--- src/rtl/status_flag_unit.sv ---
// Condition-code producer: computes NZCV from ALU results and commits them
// to the CPSR flag register, with MSR writes and SPSR save/restore.
module status_flag_unit #(
    parameter int         WIDTH      = 32,
    parameter logic [3:0] RESET_NZCV = 4'h0
) (
    input  logic             clk,
    input  logic             rst_n,
    input  logic             res_valid,
    input  logic [WIDTH-1:0] res_value,
    input  logic             res_carry,
    input  logic             res_overflow,
    input  logic [1:0]       res_kind,
    input  logic             set_flags,
    input  logic             cond_pass,
    input  logic             msr_valid,
    input  logic [3:0]       msr_flags,
    input  logic             exc_entry,
    input  logic             exc_return,
    output logic             flag_n,
    output logic             flag_z,
    output logic             flag_c,
    output logic             flag_v,
    output logic [3:0]       spsr_flags,
    output logic             flags_pending
);

    localparam logic [1:0] KIND_ARITH = 2'b00;
    localparam logic [1:0] KIND_LOGIC = 2'b01;
    localparam logic [1:0] KIND_MUL   = 2'b10;

    logic [3:0] cpsr;
    logic [3:0] cpsr_next;

    logic       s1_valid;
    logic [3:0] s1_flags;
    logic       s1_wc;
    logic       s1_wv;

    logic       accept;
    logic [3:0] acc_flags;
    logic       acc_wc;
    logic       acc_wv;
    logic [3:0] commit_flags;

    assign accept = res_valid & set_flags & cond_pass & (res_kind != 2'b11);

    always_comb begin
        acc_flags    = 4'b0000;
        acc_wc       = 1'b0;
        acc_wv       = 1'b0;
        acc_flags[3] = res_value[WIDTH-1];
        acc_flags[2] = (res_value == '0);
        acc_flags[1] = res_carry;
        acc_flags[0] = res_overflow;
        unique case (res_kind)
            KIND_ARITH: begin
                acc_wc = 1'b1;
                acc_wv = 1'b1;
            end
            KIND_LOGIC: acc_wc = 1'b1;
            KIND_MUL:   acc_wc = 1'b0;
            default:    acc_wc = 1'b0;
        endcase
    end

    // Kept C/V bits resolve against the CPSR as it stands at commit time,
    // so an intervening MSR or exception return is honoured.
    always_comb begin
        commit_flags    = s1_flags;
        commit_flags[1] = s1_wc ? s1_flags[1] : cpsr[1];
        commit_flags[0] = s1_wv ? s1_flags[0] : cpsr[0];
    end

    always_comb begin
        cpsr_next = cpsr;
        if (exc_return) begin
            cpsr_next = spsr_flags;
        end else if (msr_valid) begin
            cpsr_next = msr_flags;
        end else if (s1_valid) begin
            cpsr_next = commit_flags;
        end
    end

    // Stage 1 always empties (commit or drop), so it simply reloads
    // with whatever stage 0 accepts this cycle.
    always_ff @(posedge clk or negedge rst_n) begin
        if (!rst_n) begin
            s1_valid <= 1'b0;
            s1_flags <= 4'b0000;
            s1_wc    <= 1'b0;
            s1_wv    <= 1'b0;
        end else begin
            s1_valid <= accept;
            if (accept) begin
                s1_flags <= acc_flags;
                s1_wc    <= acc_wc;
                s1_wv    <= acc_wv;
            end
        end
    end

    always_ff @(posedge clk or negedge rst_n) begin
        if (!rst_n) begin
            cpsr       <= RESET_NZCV;
            spsr_flags <= 4'b0000;
        end else begin
            cpsr <= cpsr_next;
            if (exc_entry) begin
                spsr_flags <= cpsr_next;
            end
        end
    end

    assign flag_n        = cpsr[3];
    assign flag_z        = cpsr[2];
    assign flag_c        = cpsr[1];
    assign flag_v        = cpsr[0];
    assign flags_pending = s1_valid;

endmodule
--- config.mk ---
export PLATFORM = ihp-sg13g2
export DESIGN_NAME = status_flag_unit
export DESIGN_NICKNAME = d
export VERILOG_FILES = /design/src/rtl/status_flag_unit.sv
export SDC_FILE = /design/constraint.sdc
export NUM_CORES = 1
export LEC_CHECK = 0
export BUFFER_PORTS_ARGS = -buffer_cell sg13g2_buf_1
export CAP_MARGIN = 15
export CORE_AREA = 25 25 88 91
export DETAILED_ROUTE_END_ITERATION = 10
export DIE_AREA = 0 0 113 116
export PLACE_DENSITY = 0.77
export SETUP_SLACK_MARGIN = 0.02
export SLEW_MARGIN = 10
export SYNTH_ARGS = -nofsm -noshare
export SYNTH_HDL_FRONTEND = slang
export SYNTH_SLANG_ARGS = --single-unit
--- constraint.sdc ---
create_clock -name clk -period 0.8 [get_ports clk]
set_input_delay 0.08 -clock clk [delete_from_list [all_inputs] [get_ports clk]]
set_output_delay 0.08 -clock clk [all_outputs]
set_load 0.02 [all_outputs]
==> impl_results.md, run 1 <==
- First-pass GRT wire length: about 5900 um
- Max-cap violations: 0
- Max VDD drop: between 4 and 5 mV
- Worst Setup End Kind: flop
- Metal3 usage in global routing: 0.0549
- Grt Metal4 use: 0
- Synth-to-Final Area Change: 38.0%
- Max Fclk: about 1300 MHz
- Nets: 179
- H-tree levels: 2
- Max-slew violation count: 0
- Diodes inserted: 0
- Area of the core: approximately 4000 sq um
- GRT overflow: 0
- Clock sinks: 15
- Initial cell density of the core: 0.333
- CTS tree: built
- Placed cell count: 123
- Layout Utilization: 0.460
- Min Tclk post-route: between 0.7 and 0.8 ns
- Tap cells: 0
- Clock transition at path regs: about 0.06 ns
- Pwr dens: slightly above 1000 nW/um^2
- Via density: between 5 and 6
- Non-Filler Instances: between 100 and 150
- Avg WL per Cell: 30.6 um
- Clock Latency Late Sink: 0.19 ns
- Num ports: 57
- Post-synthesis sequential area ratio: 0.550
- Synthesized flop and latch total: 15
- CTS Buf Count: 5
- Die Ht: between 100 and 150 um
- Max-slew headroom: 0.922
- Total power: roughly 0.0019 W
- Fill count: between 200 and 300
- Rows: 17
- Library cells used by synthesis: 16
- WS Path Type: flop to flop
- Arrival @ worst endpoint: ~0.85 ns
- Outcome: finished, final reports clean
- Synthesized area per cell: approximately 21 sq um
- Detailed Routing Iterations Pass 1: 4
- P_leak: roughly 140 nW
- Final hold vios: 0
- Fin crit share: 0.980
- Initial drt markers: 49
- Cts hold-fix bufs: 0
- RePlAce Congestion: around 0.50
- GRT Util Overall: 0.0442
- Mapped Area: roughly 1300 sq um
- Via count: just over 700
- Max clock buf depth: 2
- Routed Antenna Nets: 0
- Fraction of layout cells with a size suffix above 1: 0.0909
- DP HPWL: between 3000 and 4000 um
- Initial antenna violation count: 0
- GRT Max-Usage Layer: Metal2
- Worst slew pin tran: 0.194 ns
- Vias in the first global route: roughly 770
- Die W: 113 um
- # setup viols final: 0
- Root buf cell: buf_2
- Die ar.: 13100 sq um
- Hold WC Path Type: primary input to async pin
- Max-fanout violation count: 0
- Metal2 usage: 0.130
- Detailed-route DRC error count: 0
- Pin count of the biggest net entering global routing: 8
- Syn Inst Count: 65
- Port bufs: 56
- Drt total wl: between 4000 and 5000 um
- RSZ-0062 raised after global routing: yes
- Worst-path fanout max: 4
- Synthesized Nets: ~110
- CP Launch Type: flop
- Clk_skew: about 0.011 ns
- Critical Path RT: about 0.86 ns
- Synth warn: 1
[logic make-up after synthesis]
| group | count (synthesis) | synth area share |
|---|---|---|
| multiplexers | 13 | 0.180 |
| AND/OR/NAND/NOR | 23 | 0.167 |
| buffers and inverters | 3 | 0.0204 |
| AO/OA/AOI/OAI | 11 | 0.0828 |
| flip-flops | 15 | 0.550 |
[critical path, stage by stage (launching register included)]
cell and delay, ns:
dfrbpq_2 0.21, nand2_1 0.05, mux2_1 0.16, mux2_1 0.13
mux2_1 0.12
[flip-flops by register name (all words and copies together), names as in the netlist]
signal and flops:
s1_wv 1, s1_wc 1, spsr_flags 4, cpsr 4
flags_pending 1, s1_flags 4
[metal layers]
layer	wire length, um	share of wire	vias up
Metal5	0	0	-
Metal4	25	0.0062	0
Metal3	1300	0.32	8
Metal2	2710	0.67	313
Metal1	-	-	386
[cell usage after synthesis, drive strengths merged]
cell type	instances	share of area
dfrbpq	15	0.55
mux2	13	0.18
nor4	8	0.065
o21ai	8	0.054
nand2	6	0.033
a21o	3	0.028
nand2b	3	0.020
buf	2	0.016
nand4	2	0.016
nor3	2	0.019
inv	1	0.0041
nand3	1	0.0068
nor2b	1	0.0068
[layout by cell type, fill, tap and decap left out]
cell	instances
mux2_2	3
nand2_2	1
buf_2	5
nor4_1	8
nand3_1	1
nand4_1	2
dfrbpq_2	1
nor3_2	1
mux2_1	10
nand2b_1	3
dfrbpq_1	14
nand2_1	5
inv_1	2
buf_8	1
a21o_1	3
nor2b_1	1
o21ai_1	8
nor3_1	1
buf_1	62
[layout make-up]
class | instances | area [sq um] | share of cell area
sequential | 15 | 737 | 0.399
multi-input combinational | 47 | 579 | 0.314
timing repair buffer | 61 | 459 | 0.249
clock buffer | 7 | 59.9 | 0.0324
clock inverter | 1 | 5.44 | 0.00295
inverter | 1 | 5.44 | 0.00295
[path summary, 6_finish.rpt]
check,slack [ns],cells after the start,start,end
max reg2reg,0.02,4,flags_pending,spsr_flags[0]
min reg2reg,0.31,2,spsr_flags[3],spsr_flags[3]
max in group asynchronous,0.45,2,rst_n,s1_flags[2]
min,0.08,1,rst_n,spsr_flags[3]
min in group clk,0.08,2,res_kind[1],s1_wc
max,0.02,4,flags_pending,spsr_flags[0]
[repair_timing]
| action | in CTS | in global routing |
|---|---|---|
| gates resized for setup | 1 | 1 |
| cloned | 0 | 0 |
| endpoints found under the setup margin | 4 | 8 |
| setup buffers | 1 | 0 |
| pin swaps | 0 | 3 |
[power by group]
group	internal [W]	total, W	switching, W
clock	0.000155	0.000331	0.000176
combinational	0.000162	0.000318	0.000156
sequential	0.00117	0.00122	0.0000483
total	0.00149	0.00187	0.000380
[per-stage QoR]
stage / hold WS [ns] / TNS, ns / instance area, sq um / setup WS (ns)
after global placement: 0.262 / 0 / 1750 / 0.0229
after detailed placement: 0.271 / 0 / 1750 / 0.00143
final: 0.0792 / 0 / 1850 / 0.0161
after global routing: 0.0707 / -0.184 / 1850 / -0.0417
after CTS: 0.0735 / 0 / 1830 / 0.0142
after floorplan: 0.162 / 0 / 1340 / 0.0411
Power figures use the tool's default switching activity.
==> inputs of run 2 (changes only) <==
--- a/config.mk
+++ b/config.mk
@@ -12,3 +12,3 @@
 export DIE_AREA = 0 0 113 116
-export PLACE_DENSITY = 0.77
+export PLACE_DENSITY = 0.76
 export SETUP_SLACK_MARGIN = 0.02
==> constraint.sdc (replaced) <==
create_clock -name clk -period 0.8 [get_ports clk]
set_input_delay 0.12 -clock clk [delete_from_list [all_inputs] [get_ports clk]]
set_output_delay 0.12 -clock clk [all_outputs]
set_load 0.02 [all_outputs]
==> run 2 against run 1 <==
Routed wire length shrank 5.2%; sequential power barely moved; fmax rose by 0.49%; worst hold slack improved by 0.029 ns; utilization barely moved; final cell count increased by 1.5%; register-to-register slack barely moved; clock-buffer cell count is the same; sequential share of layout area about the same; via count shrank 3.3%; first-iteration DRC count is 6.1% higher; largest power group unchanged.
==> impl_results.md, run 2 (same netlist as run 1, synthesis figures left out) <==
- Hold WC Path Type: primary input to flop
- Detailed Routing Iterations Pass 1: 3
- Min-delay src: res_kind[1]
- Hold EP: s1_wc
- Nets: roughly 180
- Via density: roughly 5.1
- Clock power share: 0.175
- Worst Path Buf+Inv: 0
- Critical Path RT: between 0.8 and 0.9 ns
- Max-cap violations: 0
- CP delay by family, top: multiplexers
- RSZ-0062 raised after global routing: yes
- Min Tclk post-route: 0.780 ns
- Avg WL per Cell: about 29 um
- Clock transition at path regs: 0.05 ns
- Area of the core: ~4000 sq um
- Largest regs: cpsr: 4 flops, s1_flags: 4 flops, spsr_flags: 4 flops
- RR Endpoint: cpsr[1]
- Max clock buf depth: 2
- Setup WS pre-CTS: -0.0224 ns
- Die ar.: 13100 sq um
- Cell Int Power: 0.00149 W
- Wl on Metal2: about 1700 um
- Worst-path fanout max: 3
- Cts hold-fix bufs: 0
- GRT overflow: 0
- # setup viols final: 0
- Logic pwr share: 0.171
- Worst slew pin tran: ~0.18 ns
- Max VDD drop: 5.02 mV
- Tap cells: 0
- Critical Path, Cell by Cell: nand2_2 > mux2_1 > mux2_1 > mux2_1
- Die Ht: 116 um
- Worst Setup End Kind: flop
- Final hold vios: 0
- Fraction of layout cells with a size suffix above 1: 0.0970
- Root buf cell: buf_2
- Most frequent cells in the layout: buf_1 (63), dfrbpq_1 (14), mux2_1 (10)
- Drt total wl: between 3000 and 4000 um
- Max-slew violation count: 0
- Synth-to-Final Area Change: 38.1%
- R2R depth: 4
- R2r startpoint: flags_pending
- Fin crit share: 0.975
- Seq pwr share: 0.654
- WS Path Type: flop to flop
- Arrival @ worst endpoint: around 0.84 ns
- CTS Buf Count: 5
- Critical path's slowest cell: dfrbpq_2
- DP HPWL: 3370 um
- Hold depth: 2
- Fill count: 252
- Final WS setup: between 0.015 and 0.02 ns
- Port bufs: 56
- Initial drt markers: 52
- Clk_skew: around 0.010 ns
- Switching power: ~0.00037 W
- Pwr dens: roughly 1000 nW/um^2
- Diodes inserted: 0
- Max-slew headroom: 0.928
- Clock Latency Late Sink: roughly 0.18 ns
- Initial cell density of the core: 0.333
- CTS tree: built
- Metal3 WL: between 2000 and 2500 um
- Final Instance Area: roughly 1800 sq um
- GRT Util Overall: 0.0402
- Clock sinks: 15
- H-tree levels: 2
- Vias in the first global route: approximately 760
- WHS: 0.109 ns
- First-pass GRT wire length: between 5000 and 6000 um
- Commonest non-fill, non-tap cell in the layout: buf_1
- CP Launch Type: flop
- Rows: 17
- Initial antenna violation count: 0
- Via count: 684
- Wire length on Metal4: approximately 20 um
- Flop2flop setup slack: ~0.02 ns
- Placed cell area: 1750 sq um
- Sw frac: 0.200
- P_leak: between 100 and 150 nW
- Die W: about 110 um
- Max Fclk: 1280 MHz
- RePlAce Congestion: 0.597
- Max-fanout violation count: 0
- Detailed-route DRC error count: 0
- Total power: between 0.0015 and 0.002 W
- Outcome: finished, final reports clean
- Pin count of the biggest net entering global routing: 9
- Num ports: 57
- CP peak stage delay: about 0.2 ns
- Routed Antenna Nets: 0
- Crit path top cell by count: mux2_1
run 2: cell types whose count changed in the layout (fill, tap and decap cells not counted), sizes merged:
| cell | before | now |
|---|---|---|
| buf | 68 | 70 |
run 2: worst max-delay path by stage:
stage	from	cells past startpoint	slack (ns)	to
after floorplan	flags_pending	4	0.04	cpsr[0]
after detailed placement	res_value[31]	5	-0.02	s1_flags[2]
after global placement	set_flags	5	0.02	s1_flags[2]
after global routing	flags_pending	4	-0.02	cpsr[1]
final	flags_pending	4	0.02	cpsr[1]
after CTS	s1_wc	4	0.03	cpsr[1]
run 2: metal layers:
| layer | part of all wire | GRT usage |
|---|---|---|
| Metal3 | 0.56 | 0.0787 |
| Metal5 | 0 | 0 |
| Metal2 | 0.44 | 0.0816 |
| Metal4 | 0.0052 | 0 |
run 2: area by class of cell:
type	instances	area (sq um)	share of cell area
sequential	15	737	0.399
timing repair buffer	63	461	0.250
clock buffer	7	59.9	0.0324
clock inverter	1	5.44	0.00295
inverter	1	5.44	0.00295
multi-input combinational	47	579	0.313
run 2: stage by stage:
| step | setup TNS [ns] | cells | utilization |
|---|---|---|---|
| floorplan | 0 | 65 | - |
| global placement | 0 | 123 | 0.438 |
| detailed placement | -0.0224 | 123 | 0.438 |
| CTS | 0 | 133 | 0.459 |
| global route | -0.0310 | 134 | 0.461 |
| finish | 0 | 134 | 0.461 |
run 2: repair_timing:
action | CTS | global route
resized for setup | 1 | 0
pin swaps | 0 | 2
setup endpoints to repair | 3 | 8
setup buffers | 2 | 1
run 2: power groups by stage:
stage | clock [W] | sequential, W | combinational [W]
finish | 0.000326 | 0.00122 | 0.000320
global route | 0.000361 | 0.00123 | 0.000354
CTS | 0.000336 | 0.00122 | 0.000325
detailed placement | 0 | 0.00124 | 0.000313
global placement | 0 | 0.00123 | 0.000306
floorplan | 0 | 0.00127 | 0.000131
